[config.mk]
export PLATFORM = ihp-sg13g2
export DESIGN_NAME = core_if_prefetch
export DESIGN_NICKNAME = d
export VERILOG_FILES = /design/src/rtl/core_if_prefetch.sv
export SDC_FILE = /design/constraint.sdc
export NUM_CORES = 1
export LEC_CHECK = 0
export BUFFER_PORTS_ARGS = -buffer_cell sg13g2_buf_1
export CORE_ASPECT_RATIO = 2
export CORE_MARGIN = 22
export CORE_UTILIZATION = 64
export CTS_CLUSTER_DIAMETER = 40
export CTS_CLUSTER_SIZE = 8
export DETAILED_ROUTE_END_ITERATION = 7
export GPL_ROUTABILITY_DRIVEN = 0
export PLACE_DENSITY = 0.95
export SKIP_CTS_REPAIR_TIMING = 1
export SYNTH_ARGS = -nofsm -noshare
export SYNTH_HDL_FRONTEND = slang
export SYNTH_SLANG_ARGS = --single-unit
[constraint.sdc]
create_clock -name clk -period 3.1 [get_ports clk]
set_input_delay 0.93 -clock clk [delete_from_list [all_inputs] [get_ports clk]]
set_output_delay 0.93 -clock clk [all_outputs]
set_load 0.01 [all_outputs]
[src/rtl/core_if_prefetch.sv]
// core_if_prefetch: instruction fetch front end with bounded outstanding reads,
// RVC realignment across word boundaries and stale-response discard after redirect.
module core_if_prefetch #(
    parameter logic [31:0] REST_ADDR       = 32'd0,
    parameter int          MAX_OUTSTANDING = 2,
    parameter int          ISTR_FIFO_DEPTH = 4,
    parameter bit          RVC_EN          = 1'b1
) (
    input  logic        clk,
    input  logic        rst_n,
    output logic        avl_m0_read,
    output logic [31:0] avl_m0_address,
    input  logic        avl_m0_request_ready,
    input  logic [31:0] avl_m0_read_data,
    input  logic        avl_m0_read_data_valid,
    output logic        avl_m0_write,
    output logic [31:0] avl_m0_write_data,
    output logic [3:0]  avl_m0_byte_en,
    output logic        avl_m0_begin_burst_transfer,
    output logic [7:0]  avl_m0_burst_count,
    input  logic        redirect_en,
    input  logic [31:0] redirect_addr,
    input  logic        ctr_stop,
    output logic [31:0] fd_istr,
    output logic [31:0] fd_pc,
    output logic        fd_valid,
    input  logic        fd_ready,
    output logic        busy
);
    localparam int CW = $clog2(MAX_OUTSTANDING + 1);
    localparam int RD = 2 ** CW;
    localparam int IW = $clog2(ISTR_FIFO_DEPTH);
    localparam logic [CW:0] MAXV = (CW + 1)'(MAX_OUTSTANDING);

    logic          run, req_pending, stale;
    logic [31:0]   fetch_addr, held_addr, pc, pc_n, word, e_istr;
    logic [CW-1:0] in_flight, in_flight_n, discard_cnt, rcnt;
    logic [31:0]   rmem [RD];
    logic [31:0]   imem_istr [ISTR_FIFO_DEPTH];
    logic [31:0]   imem_pc [ISTR_FIFO_DEPTH];
    logic [IW-1:0] wp, rp;
    logic [IW:0]   icnt;
    logic          hw_valid, hw_valid_n, skip_lo, skip_n;
    logic [15:0]   hw_data, hw_data_n;
    logic          accept, drop, push, pop, emit, start, avail, align_en, ipop;

    assign avl_m0_write                = 1'b0;
    assign avl_m0_write_data           = '0;
    assign avl_m0_byte_en              = 4'hf;
    assign avl_m0_begin_burst_transfer = 1'b0;
    assign avl_m0_burst_count          = '0;

    assign avail    = rcnt != '0;
    assign word     = rmem[0];
    assign align_en = !icnt[IW] && !ctr_stop && !redirect_en;
    assign fd_valid = icnt != '0;
    assign ipop     = fd_valid && fd_ready;
    assign fd_istr  = fd_valid ? imem_istr[rp] : '0;
    assign fd_pc    = fd_valid ? imem_pc[rp] : '0;
    assign busy     = in_flight != '0;

    // Budget counts this cycle's aligner pop so a full stream needs no bubble.
    assign start = run && !req_pending && !ctr_stop && !redirect_en &&
                   ({1'b0, in_flight} + {1'b0, rcnt} - {{CW{1'b0}}, pop}) < MAXV;
    assign avl_m0_read    = req_pending || start;
    assign avl_m0_address = req_pending ? held_addr : fetch_addr;
    assign accept         = avl_m0_read && avl_m0_request_ready;
    assign drop           = avl_m0_read_data_valid && discard_cnt != '0;
    assign push           = avl_m0_read_data_valid && !drop && !redirect_en;
    assign in_flight_n    = in_flight + CW'(accept) - CW'(avl_m0_read_data_valid);

    always_comb begin
        pop        = 1'b0;
        emit       = 1'b0;
        e_istr     = word;
        pc_n       = pc;
        hw_data_n  = hw_data;
        hw_valid_n = hw_valid;
        skip_n     = skip_lo;
        if (align_en) begin
            if (skip_lo) begin
                if (avail) begin
                    pop        = 1'b1;
                    hw_data_n  = word[31:16];
                    hw_valid_n = 1'b1;
                    skip_n     = 1'b0;
                end
            end else if (hw_valid && RVC_EN && hw_data[1:0] != 2'b11) begin
                emit       = 1'b1;
                e_istr     = {16'd0, hw_data};
                pc_n       = pc + 32'd2;
                hw_valid_n = 1'b0;
            end else if (hw_valid) begin
                if (avail) begin
                    emit      = 1'b1;
                    pop       = 1'b1;
                    e_istr    = {word[15:0], hw_data};
                    hw_data_n = word[31:16];
                    pc_n      = pc + 32'd4;
                end
            end else if (avail) begin
                emit = 1'b1;
                pop  = 1'b1;
                if (RVC_EN && word[1:0] != 2'b11) begin
                    e_istr     = {16'd0, word[15:0]};
                    hw_data_n  = word[31:16];
                    hw_valid_n = 1'b1;
                    pc_n       = pc + 32'd2;
                end else begin
                    pc_n = pc + 32'd4;
                end
            end
        end
        if (redirect_en) begin
            pc_n       = redirect_addr & (RVC_EN ? ~32'd1 : ~32'd3);
            hw_valid_n = 1'b0;
            skip_n     = RVC_EN && redirect_addr[1];
        end
    end

    always_ff @(posedge clk or negedge rst_n) begin
        if (!rst_n) begin
            run         <= 1'b0;
            req_pending <= 1'b0;
            stale       <= 1'b0;
            held_addr   <= REST_ADDR & ~32'd3;
            fetch_addr  <= REST_ADDR & ~32'd3;
            pc          <= REST_ADDR;
            in_flight   <= '0;
            discard_cnt <= '0;
            rcnt        <= '0;
            hw_valid    <= 1'b0;
            hw_data     <= '0;
            skip_lo     <= 1'b0;
            wp          <= '0;
            rp          <= '0;
            icnt        <= '0;
        end else begin
            run         <= 1'b1;
            req_pending <= avl_m0_read && !avl_m0_request_ready;
            if (start) held_addr <= fetch_addr;
            fetch_addr  <= redirect_en ? redirect_addr & ~32'd3 : start ? fetch_addr + 32'd4 : fetch_addr;
            in_flight   <= in_flight_n;
            // A request still held on the bus at redirect returns stale data once accepted.
            stale       <= redirect_en ? req_pending && !avl_m0_request_ready : stale && !accept;
            discard_cnt <= redirect_en ? in_flight_n : discard_cnt - CW'(drop) + CW'(accept && stale);
            rcnt        <= redirect_en ? '0 : rcnt + CW'(push) - CW'(pop);
            pc          <= pc_n;
            hw_valid    <= hw_valid_n;
            hw_data     <= hw_data_n;
            skip_lo     <= skip_n;
            wp          <= redirect_en ? '0 : wp + IW'(emit);
            rp          <= redirect_en ? '0 : rp + IW'(ipop);
            icnt        <= redirect_en ? '0 : icnt + (IW + 1)'(emit) - (IW + 1)'(ipop);
        end
    end

    always_ff @(posedge clk) begin
        for (int i = 0; i < RD - 1; i++)
            if (pop) rmem[i] <= rmem[i + 1];
        if (push) rmem[rcnt - CW'(pop)] <= avl_m0_read_data;
        if (emit) begin
            imem_istr[wp] <= e_istr;
            imem_pc[wp]   <= pc;
        end
    end
endmodule

# [Word level (Yosys, flattened, before mapping)]
# Memory sizes are Yosys's and may differ from the RTL's.
# Cells that the tools add are included.
# Widths: inputs -> output; s select.
[word_totals] wordCells=133 regBits=130 ram_bits=384 output_inout_bits=145 mem_count=3 in_bits=71
[mem_list] name="imem_istr" depth=4 word_bits=32 read_ports=1 rd_clocked_by_memory_dff=0 wr=1 line_no="39" text="logic [31:0] imem_istr [ISTR_FIFO_DEPTH];"
[mem_list] name="imem_pc" depth=4 word_bits=32 read_ports=1 rd_clocked_by_memory_dff=0 wr=1 line_no="40" text="logic [31:0] imem_pc [ISTR_FIFO_DEPTH];"
[mem_list] name="rmem" depth=4 word_bits=32 read_ports=4 rd_clocked_by_memory_dff=0 wr=4 line_no="38" text="logic [31:0] rmem [RD];"
[classes] eq_ne=5 magnitude_cmp=1 addsub=16 mux=57 reduce_logical=36
[op_table] op="$mux 32" count=20
[op_table] op="$mux 16" count=6
[op_table] op="$add 32x3->32 const B" count=2
[op_table] op="$add 32x2->32 const B" count=1
[op_table] op="$mux 1" count=26
[op_table] op="$logic_and 1x1->1" count=16
[op_table] op="$reduce_bool 3->1" count=4
[op_table] op="$add 2x1->2" count=5
[op_table] op="$reduce_bool 2->1" count=5
[op_table] op="$mux 2" count=4
[op_table] op="$ne 2x2->1 const B" count=4
[op_table] op="$sub 2x1->2" count=4
[op_table] op="$logic_not 1->1" count=7
[op_table] op="$sub 3x1->3" count=2
[op_table] op="$reduce_and 4->1" count=1
[op_table] op="$add 2x2->3" count=1
[op_table] op="$add 3x1->3" count=1
[op_table] op="$lt 3x2->1 const B" count=1
[op_table] op="$mux 3" count=1
[op_table] op="$ne 3x2->1 const B" count=1
[op_table] op="$reduce_and 3->1" count=1
[op_table] op="$reduce_and 2->1" count=1
[op_table] op="$logic_or 1x1->1" count=1

# [Depth between registers and ports, before layout]
# Gate-level depths: netlist of the first run.
[depth] ltp_word=13 depth_mapped=12 depth_no_buf=6

# [Worst setup path after synthesis of the first run]
# OpenSTA, ideal clock, no wires.
[synth_timing] kind="in2out" from="input port redirect_en" to="output port avl_m0_read" t_arrival_ns=1.622 path_buffers=3 required_ns=2.170 path_slack_ns=0.548 cell_stages=6 cell_sequence="buf_1 buf_1 nor4_1 a221oi_1 buf_1 nand2_1"
[synth_between] elab_chain_cells=7 word_cells_on_any_way=8 classes_between="add/sub: 1; order compare: 1; mux: 1; reduce/logical: 5"
[synth_lines] element="start, declared" line_no="21" text="input logic redirect_en,"
[synth_lines] element="$logic_not 1->1 (*)" line_no="55, 63"
[synth_lines] element="$logic_and 1x1->1" line_no="55" text="assign align_en = !icnt[IW] && !ctr_stop && !redirect_en;"
[synth_lines] element="$mux 1" line_no="80" text="if (align_en) begin"
[synth_lines] element="$sub 3x1->3" line_no="64" text="({1'b0, in_flight} + {1'b0, rcnt} - {{CW{1'b0}}, pop}) < MAXV;"
[synth_lines] element="$lt 3x2->1" line_no="64"
[synth_lines] element="$logic_and 1x1->1 (*)" line_no="63" text="assign start = run && !req_pending && !ctr_stop && !redirect_en &&"
[synth_lines] element="$logic_or 1x1->1 (*)" line_no="65" text="assign avl_m0_read = req_pending || start;"
[synth_lines] element="end, declared" line_no="11" text="output logic avl_m0_read,"
# Mark *: on every way between the ends. The rest lies on a longest branch, timed or not.

# [Final worst setup path of the first run]
# Same ends and word-level chain as after synthesis.

==> impl_metrics.yaml, run 1 <==
sta:
  slew_violations: 0
  fmax_ghz: 0.350
  final.setup.tns_ps: 0
  relSlewSlack_pct: 76.2
  fin_crit_sh_pct: 92.2
  finalSetupViolCount: 0
  period_needed_ps: 2860
  drv_fanout: 1
  worst_pin_slew_ps: 596
  fin_skew_ps: 14.6
  grt_setup_unrepaired: "false"
  hold_viol_final: 0
setup_path:
  r2r_end: "pc[17]"
  crit_start: "redirect_en"
  cp-end-kind: "output pin"
  cp.arrival_ps: 1930
  r2r_cells: 6
  slowest_delay_ps: 260
  path_class: "input port to output pin"
  critPathBufInv: 2
  path_depth: 6
  r2r_slack_ps: 590
  worstSetupEndpoint: "avl_m0_read"
  timing.rr.start: "pc[4]"
  crit_chain: "buf_1, or3_1, a21oi_1, o21ai_1, nand2_1, buf_1"
  crit_path_start_kind: "input port"
  path_common_cell: "buf_1"
  path_max_fanout: 8
  slowest_stage: "o21ai_1"
  required_ps: 2170
  cpLargestDelayFamily: "compound AO/OA/AOI/OAI gates"
routing:
  drtAntennaViolNets: 0
  drt-initial-drc-count: 2165
  wl_um: 111000
  vias: 21839
  drc: 0
  wl_per_cell_um: 36.6
  dr.pass1.iters: 5
  routed_via_density: 7.17
floorplan:
  ios: 216
  start_util_pct: 64.7
  dieArea_um2: 98200
  num_tap_cells: 0
  die_w_um: 233
  core_area_um2: 70600
  fp.dieH_um: 422
  num_rows: 99
grt:
  gr-usage-all-layers_pct: 14.8
  grt_max_degree: 17
  antenna_found_initial: 0
  grt_overflow: 0
  grt_pass1_vias: 20558
  grt_pass1_wl_um: 165000
placement:
  place_inst: 2940
  dp_hpwl_um: 75200
  portBuffers: 165
logic_synthesis:
  synthCells: 2413
  yosysWarnings: 1
  yosys-top-cells-area: "dfrbpq_1 54%, mux2_1 8.9%, a21oi_1 5.5%"
  postSynthAreaPerCell_um2: 18.9
  ys_dominant_reg_cell: "dfrbpq_1"
  synth_top_area_cell: "dfrbpq_1"
  synth_common_cells: "505 x dfrbpq_1, 279 x a21oi_1, 225 x mux2_1"
  yosysSeqAreaShare_pct: 54.2
  synth_cell_type_count: 36
  ys_ff_latch: 505
  netlist_area_um2: 45700
  synth_top_area_share_pct: 54.2
  synth.most_common_cell: "dfrbpq_1"
cells_and_area:
  finalNetCount: 3096
  nFillCells: 2421
  drive_gt1_share_pct: 4.79
  syn2layout_area_growth_pct: 17.7
  layoutNonFillerInstCount: 3045
  insertedDiodeCount: 0
clock_tree:
  root_buffer: "buf_16"
  numCtsBuffers: 83
  clock_sink_count: 505
  cts_tree: "built"
  htreeDepth: 4
  clock_latency_ps: 330
  cts.path.max_buffers: 3
  clkTransAtPathRegs_ps: 20
power:
  irDropWorstVdd_mv: 6.87
  p_leak_nw: 1510
  powerDensity_nw_per_um2: 384
run:
  maxCapViolCount: 0
status:
  violations: "fanout limit"
  status: "complete, but fails checks"
worst_hold_path:
  min_path_type: "register to register"
[worst min path at each step]
stage	cells after the start	to	start	slack [ps]
2_1_floorplan	2	imem_istr[3][0]	imem_istr[3][0]	260
3_3_place_gp	2	imem_istr[3][24]	imem_istr[3][24]	270
3_5_place_dp	2	imem_istr[3][12]	imem_istr[3][12]	280
4_1_cts	2	imem_istr[3][12]	imem_istr[3][12]	290
5_1_grt	2	held_addr[29]	held_addr[29]	310
6_report	2	imem_istr[3][12]	imem_istr[3][12]	290
[area by class of cell]
| type | instances | area, um2 | share of cell area, % |
|---|---|---|---|
| clock inverters | 4 | 21.8 | 0.0405 |
| repair buffers | 423 | 3200 | 5.96 |
| multi-input cells | 1546 | 17900 | 33.3 |
| flip-flops and latches | 505 | 24700 | 46.0 |
| inverters | 36 | 196 | 0.365 |
| clock buffers | 101 | 4560 | 8.48 |
| tie cells | 430 | 3120 | 5.81 |
[registers in the layout, summed over array words and instances (netlist names)]
| name | cells |
|---|---|
| imem_istr | 128 |
| rmem | 128 |
| imem_pc | 124 |
| pc | 31 |
| fetch_addr | 30 |
| held_addr | 30 |
| hw_data | 16 |
| icnt | 3 |
| discard_cnt | 2 |
| in_flight | 2 |
| rcnt | 2 |
| rp | 2 |
| wp | 2 |
| hw_valid | 1 |
| req_pending | 1 |
| run | 1 |
| skip_lo | 1 |
| stale | 1 |
[logic make-up (layout without fill, tap and decap cells)]
logic type	after synthesis	in the layout	share of synthesized area (%)
buf+inv	360	564	6.60
other cells	2	430	0.0318
compound gates	516	516	10.6
flops	505	505	54.2
mux	288	288	14.2
simple gates	704	704	13.2
xor+xnor	38	38	1.21
[where the power goes]
group / internal, mW / switching (mW)
Sequential: 10.4 / 0.683
Clock: 4.70 / 2.19
Combinational: 1.18 / 1.43
Total: 16.3 / 4.30
[worst reg2reg max path, stage delays in order (launching register included)]
cell and delay [ps]:
dfrbpq_1 360, nand4_1 500, nor3_2 340, nand4_1 580
o21ai_1 340, a21oi_1 120, a21oi_1 130
[stage by stage]
step | setup slack (ps) | total power [mW] | hold slack [ps] | area (um2) | util [%]
6_report | 242 | 20.6 | 289 | 53800 | 76.1
3_3_place_gp | 282 | 13.3 | 271 | 49200 | 69.7
2_1_floorplan | 548 | 12.7 | 262 | 48800 | -
5_1_grt | 151 | 21.1 | 305 | 53800 | 76.1
3_5_place_dp | 244 | 13.5 | 279 | 49200 | 69.7
4_1_cts | 241 | 20.5 | 286 | 53800 | 76.1
[layout by cell type (no fill, tap or decap), drive strengths merged]
cell / instances
and2: 178
or2: 8
xor2: 12
mux4: 63
nor2: 175
a22oi: 33
mux2: 225
nand3: 38
a21oi: 279
a221oi: 4
or3: 6
nor3: 22
tielo: 45
nor2b: 23
nand2b: 9
and3: 5
or4: 4
nand2: 178
o21ai: 182
and4: 11
a21o: 18
nand3b: 5
inv: 40
tiehi: 385
nand4: 33
xnor2: 26
buf: 524
nor4: 9
dfrbpq: 505
[layer usage]
layer | GRT usage [%] | vias to the layer above | share of wire (%) | wire, um
Metal1 | - | 9556 | - | -
Metal5 | 0 | - | 0.11 | 122
Metal4 | 3.10 | 28 | 14 | 15500
Metal2 | 42.4 | 10417 | 52 | 58400
Metal3 | 16.9 | 1838 | 34 | 37500
No activity file was read; power rests on OpenSTA's default activity.
==> run 2, diff against run 1 <==
--- a/config.mk
+++ b/config.mk
@@ -8,12 +8,12 @@
 export BUFFER_PORTS_ARGS = -buffer_cell sg13g2_buf_1
 export CORE_ASPECT_RATIO = 2
 export CORE_MARGIN = 22
-export CORE_UTILIZATION = 64
+export CORE_UTILIZATION = 60
 export CTS_CLUSTER_DIAMETER = 40
 export CTS_CLUSTER_SIZE = 8
 export DETAILED_ROUTE_END_ITERATION = 7
 export GPL_ROUTABILITY_DRIVEN = 0
-export PLACE_DENSITY = 0.95
+export PLACE_DENSITY = 0.92
 export SKIP_CTS_REPAIR_TIMING = 1
 export SYNTH_ARGS = -nofsm -noshare
 export SYNTH_HDL_FRONTEND = slang
==> constraint.sdc (replaced) <==
create_clock -name clk -period 3.2 [get_ports clk]
set_input_delay 0.96 -clock clk [delete_from_list [all_inputs] [get_ports clk]]
set_output_delay 0.96 -clock clk [all_outputs]
set_load 0.01 [all_outputs]
==> run 2 against run 1 <==
Net effect: non-clock buffer count rose by 3; critical path depth is the same; largest power group unchanged; highest routed layer unchanged; wire length shrank 3.8%; die area rose by 5.7%; setup slack worse by 19 ps; the flow still finishes with violations (fanout limit); total power is 3.7% lower.
==> impl_metrics.yaml, run 2 (synthesized netlist as in run 1, its figures left out) <==
setup_path:
  path_common_cell: "buf_1"
  path_max_fanout: 8
  required_ps: 2240
  cp.arrival_ps: 2020
  crit_chain: "buf_1, or3_1, a21oi_1, o21ai_1, nand2_1, buf_1"
  r2r_cells: 11
  path_depth: 6
  r2r_end: "imem_istr[0][1]"
  crit_path_start_kind: "input port"
  r2r_slack_ps: 790
  cp-end-kind: "output pin"
  slowest_delay_ps: 290
  slowest_stage: "o21ai_1"
  cpLargestDelayFamily: "compound AO/OA/AOI/OAI gates"
  path_class: "input port to output pin"
  timing.rr.start: "rcnt[1]"
  critPathBufInv: 2
sta:
  period_needed_ps: 2980
  worst_pin_slew_ps: 507
  fin_crit_sh_pct: 93.0
  drv_fanout: 1
  finalSetupViolCount: 0
  grt_setup_unrepaired: "false"
  hold_viol_final: 0
  fin_ws_ps: 224
  fmax_ghz: 0.336
  fin_skew_ps: 26.2
  relSlewSlack_pct: 79.8
  final.setup.tns_ps: 0
  slew_violations: 0
routing:
  drtAntennaViolNets: 0
  wl_um: 107000
  vias: 21262
  drc: 0
  drt-initial-drc-count: 1992
  dr.pass1.iters: 5
  routed_via_density: 6.97
  wl_per_cell_um: 35.2
grt:
  grt_max_degree: 17
  grt_pass1_wl_um: 159000
  antenna_found_initial: 0
  grt_pass1_vias: 20364
  gr-usage-all-layers_pct: 13.3
  grt_overflow: 0
floorplan:
  fp.dieH_um: 434
  start_util_pct: 60.2
  dieArea_um2: 104000
  ios: 216
  core_area_um2: 75900
  num_tap_cells: 0
  num_rows: 103
  die_w_um: 239
cells_and_area:
  final_core_util_pct: 70.9
  drive_gt1_share_pct: 4.99
  finalNetCount: 3099
  syn2layout_area_growth_pct: 17.8
  top_regs: "imem_istr: 128 flops, rmem: 128 flops, imem_pc: 124 flops"
  nFillCells: 2930
  final_common_cell: "dfrbpq_1"
  insertedDiodeCount: 0
  layoutNonFillerInstCount: 3049
  final_cell_mix: "505 x dfrbpq_1, 388 x buf_1, 385 x tiehi, 279 x a21oi_1, 225 x mux2_1"
clock_tree:
  clock_latency_ps: 340
  clock_sink_count: 505
  cts.path.max_buffers: 3
  numCtsBuffers: 83
  cts_tree: "built"
  htreeDepth: 4
  root_buffer: "buf_16"
  clkTransAtPathRegs_ps: 20
placement:
  place_inst: 2943
  dp_hpwl_um: 75500
  portBuffers: 165
  pre_cts_ws_ps: 237
status:
  violations: "fanout limit"
  status: "complete, but fails checks"
worst_hold_path:
  min-delay-start: "imem_istr[3][23]"
  min_path_type: "register to register"
  hold_path_depth: 2
  holdPathEnd: "imem_istr[3][23]"
power:
  total_power_mw: 19.9
  p_leak_nw: 1820
  irDropWorstVdd_mv: 5.82
  powerDensity_nw_per_um2: 369
run:
  maxCapViolCount: 0
run 2: cell type report:
cell class | count | area (um2) | area share, %
clock inverters | 3 | 16.3 | 0.0303
inverters | 36 | 196 | 0.364
flip-flops and latches | 505 | 24700 | 46.0
clock buffers | 103 | 4560 | 8.48
tie cells | 430 | 3120 | 5.80
repair buffers | 426 | 3280 | 6.10
multi-input cells | 1546 | 17900 | 33.3
run 2: worst max-delay path by stage:
stage	from	to	slack, ps
final	redirect_en	avl_m0_read	220
after CTS	redirect_en	avl_m0_read	250
after detailed placement	redirect_en	imem_istr[0][2]	240
after global placement	redirect_en	avl_m0_read	290
after floorplan	redirect_en	avl_m0_read	590
after global routing	redirect_en	avl_m0_read	170
run 2: stage by stage:
stage | hold slack [ps] | area, um2
after detailed placement | 278 | 49300
after global placement | 272 | 49300
after floorplan | 262 | 48800
final | 287 | 53800
after global routing | 290 | 53800
after CTS | 286 | 53800
run 2: layer usage:
metal | vias up | global-route usage, % | share of wire, % | wire length (um)
Metal1 | 9558 | - | - | -
Metal2 | 10020 | 37.6 | 53 | 56600
Metal3 | 1637 | 15.6 | 34 | 36600
Metal4 | 47 | 2.92 | 13 | 13800
Metal5 | - | 0.00332 | 0.16 | 176
run 2: where the power goes:
| group | internal [mW] | switching [mW] |
|---|---|---|
| sequential | 10.1 | 0.658 |
| clock | 4.56 | 2.08 |
| combinational | 1.15 | 1.32 |
run 2: worst min-delay path, cell delays in order, from the launching register on:
cell	delay, ps
dfrbpq_1	170
nand2_1	40
o21ai_1	40
==> run 3, diff against run 2 <==
--- a/config.mk
+++ b/config.mk
@@ -14,6 +14,7 @@
 export DETAILED_ROUTE_END_ITERATION = 7
 export GPL_ROUTABILITY_DRIVEN = 0
 export PLACE_DENSITY = 0.92
+export RECOVER_POWER = 100
 export SKIP_CTS_REPAIR_TIMING = 1
 export SYNTH_ARGS = -nofsm -noshare
 export SYNTH_HDL_FRONTEND = slang
==> run 3 against run 2 <==
Net effect: the run still ends with fanout limit unresolved; first-iteration DRC count up 3.3%; cell area down 0.27%; core utilization down 0.19 points; sequential power about the same; worst hold slack about the same; die area unchanged; total power about the same; combinational power about the same; via count down 0.46%; clock-buffer cell count unchanged; wire length down 0.11%; largest cell class unchanged; largest power group unchanged.
==> impl_metrics.yaml, run 3 (synthesized netlist as in run 1, its figures left out) <==
floorplan:
  dieArea_um2: 104000
  start_util_pct: 60.2
  fp.dieH_um: 434
  core_area_um2: 75900
  num_tap_cells: 0
  num_rows: 103
  ios: 216
  die_w_um: 239
sta:
  fin_crit_sh_pct: 94.8
  grt_setup_unrepaired: "false"
  fmax_ghz: 0.330
  period_needed_ps: 3030
  relSlewSlack_pct: 79.7
  worst_pin_slew_ps: 508
  slew_violations: 0
  fin_skew_ps: 27.1
  finalSetupViolCount: 0
  hold_viol_final: 0
  final.setup.tns_ps: 0
  drv_fanout: 1
grt:
  antenna_found_initial: 0
  grt_pass1_wl_um: 159000
  grt_pass1_vias: 20364
  grt_overflow: 0
  grt_max_degree: 17
  gr-usage-all-layers_pct: 13.3
run:
  maxCapViolCount: 0
setup_path:
  cp-end-kind: "register"
  required_ps: 3390
  path_class: "input port to register"
  crit_chain: "buf_1, or3_1, nor2_1, nand2_1, nor3_1, buf_1, buf_1, buf_1, nor2_1, a21oi_1"
  path_common_cell: "buf_1"
  slowest_delay_ps: 350
  cpLargestDelayFamily: "simple AND/OR/NAND/NOR gates"
  critPathBufInv: 4
  crit_path_start_kind: "input port"
  cp.arrival_ps: 3220
  path_max_fanout: 8
  slowest_stage: "nor3_1"
cells_and_area:
  final_common_cell: "dfrbpq_1"
  top_regs: "imem_istr: 128 flops, rmem: 128 flops, imem_pc: 124 flops"
  insertedDiodeCount: 0
  nFillCells: 2960
  final_cell_mix: "505 x dfrbpq_1, 415 x buf_1, 385 x tiehi, 279 x a21oi_1, 225 x mux2_1"
  final_core_util_pct: 70.8
  drive_gt1_share_pct: 3.97
  syn2layout_area_growth_pct: 17.5
  finalNetCount: 3099
routing:
  routed_via_density: 6.94
  drc: 0
  wl_um: 107000
  dr.pass1.iters: 6
  wl_per_cell_um: 35.1
  drtAntennaViolNets: 0
  vias: 21165
  drt-initial-drc-count: 2058
clock_tree:
  numCtsBuffers: 83
  clock_sink_count: 505
  cts_tree: "built"
  root_buffer: "buf_16"
  clock_latency_ps: 340
  clkTransAtPathRegs_ps: 20
  cts.path.max_buffers: 3
  htreeDepth: 4
placement:
  dp_hpwl_um: 75500
  portBuffers: 165
power:
  p_leak_nw: 1820
  powerDensity_nw_per_um2: 370
  irDropWorstVdd_mv: 5.82
worst_hold_path:
  min_path_type: "register to register"
status:
  violations: "fanout limit"
  status: "complete, but fails checks"
run 3: cell types whose count changed in the layout (fill, tap and decap cells not counted), moves of 2 or more:
cell	change
buf_1	+27
nor3_1	+2
buf_4	-2
buf_8	-4
buf_2	-21
nor3_2	-2
run 3: tightest hold or removal path, cell delays in order (launching register included):
cell and delay [ps]:
dfrbpq_1 180, nand2_1 40, o21ai_1 40
run 3: stage by stage:
stage | instances | hold slack (ps) | area, um2 | total power, mW | setup WS, ps
6_report | 3049 | 287 | 53700 | 19.8 | 165
3_5_place_dp | 2943 | 278 | 49300 | 13.1 | 237
5_1_grt | 3049 | 290 | 53700 | 20.3 | 85.3
4_1_cts | 3049 | 286 | 53800 | 19.8 | 249
3_3_place_gp | 2943 | 272 | 49300 | 12.9 | 290
2_1_floorplan | 2841 | 262 | 48800 | 12.3 | 588
run 3: area by class of cell:
cell class / instances / area (um2) / share of cell area [%]
Clock buffer: 103 / 4560 / 8.50
Clock inverter: 3 / 16.3 / 0.0304
Inverter: 36 / 196 / 0.365
Multi-Input combinational cell: 1546 / 17900 / 33.3
Sequential cell: 505 / 24700 / 46.1
Tie cell: 430 / 3120 / 5.81
Timing Repair Buffer: 426 / 3170 / 5.90
run 3: worst paths after layout:
kind	from	to	slack, ps	cells past startpoint
max	redirect_en	imem_istr[0][1]	170	10
min	held_addr[5]	held_addr[5]	290	2
max reg2reg	rcnt[1]	imem_istr[0][1]	700	11
min reg2reg	held_addr[5]	held_addr[5]	290	2
max in group asynchronous	rst_n	hw_data[9]	1380	4
min in group asynchronous	rst_n	fetch_addr[30]	1000	1
run 3: power breakdown:
group / total [mW] / switching (mW) / internal (mW)
registers: 10.8 / 0.655 / 10.1
clock network: 6.63 / 2.07 / 4.56
logic: 2.46 / 1.32 / 1.15
run 3: per-layer routing:
metal / track usage (%) / wire [um]
Metal5: 0.00332 / 148
Metal4: 2.92 / 13600
Metal3: 15.6 / 36600
Metal2: 37.6 / 56700
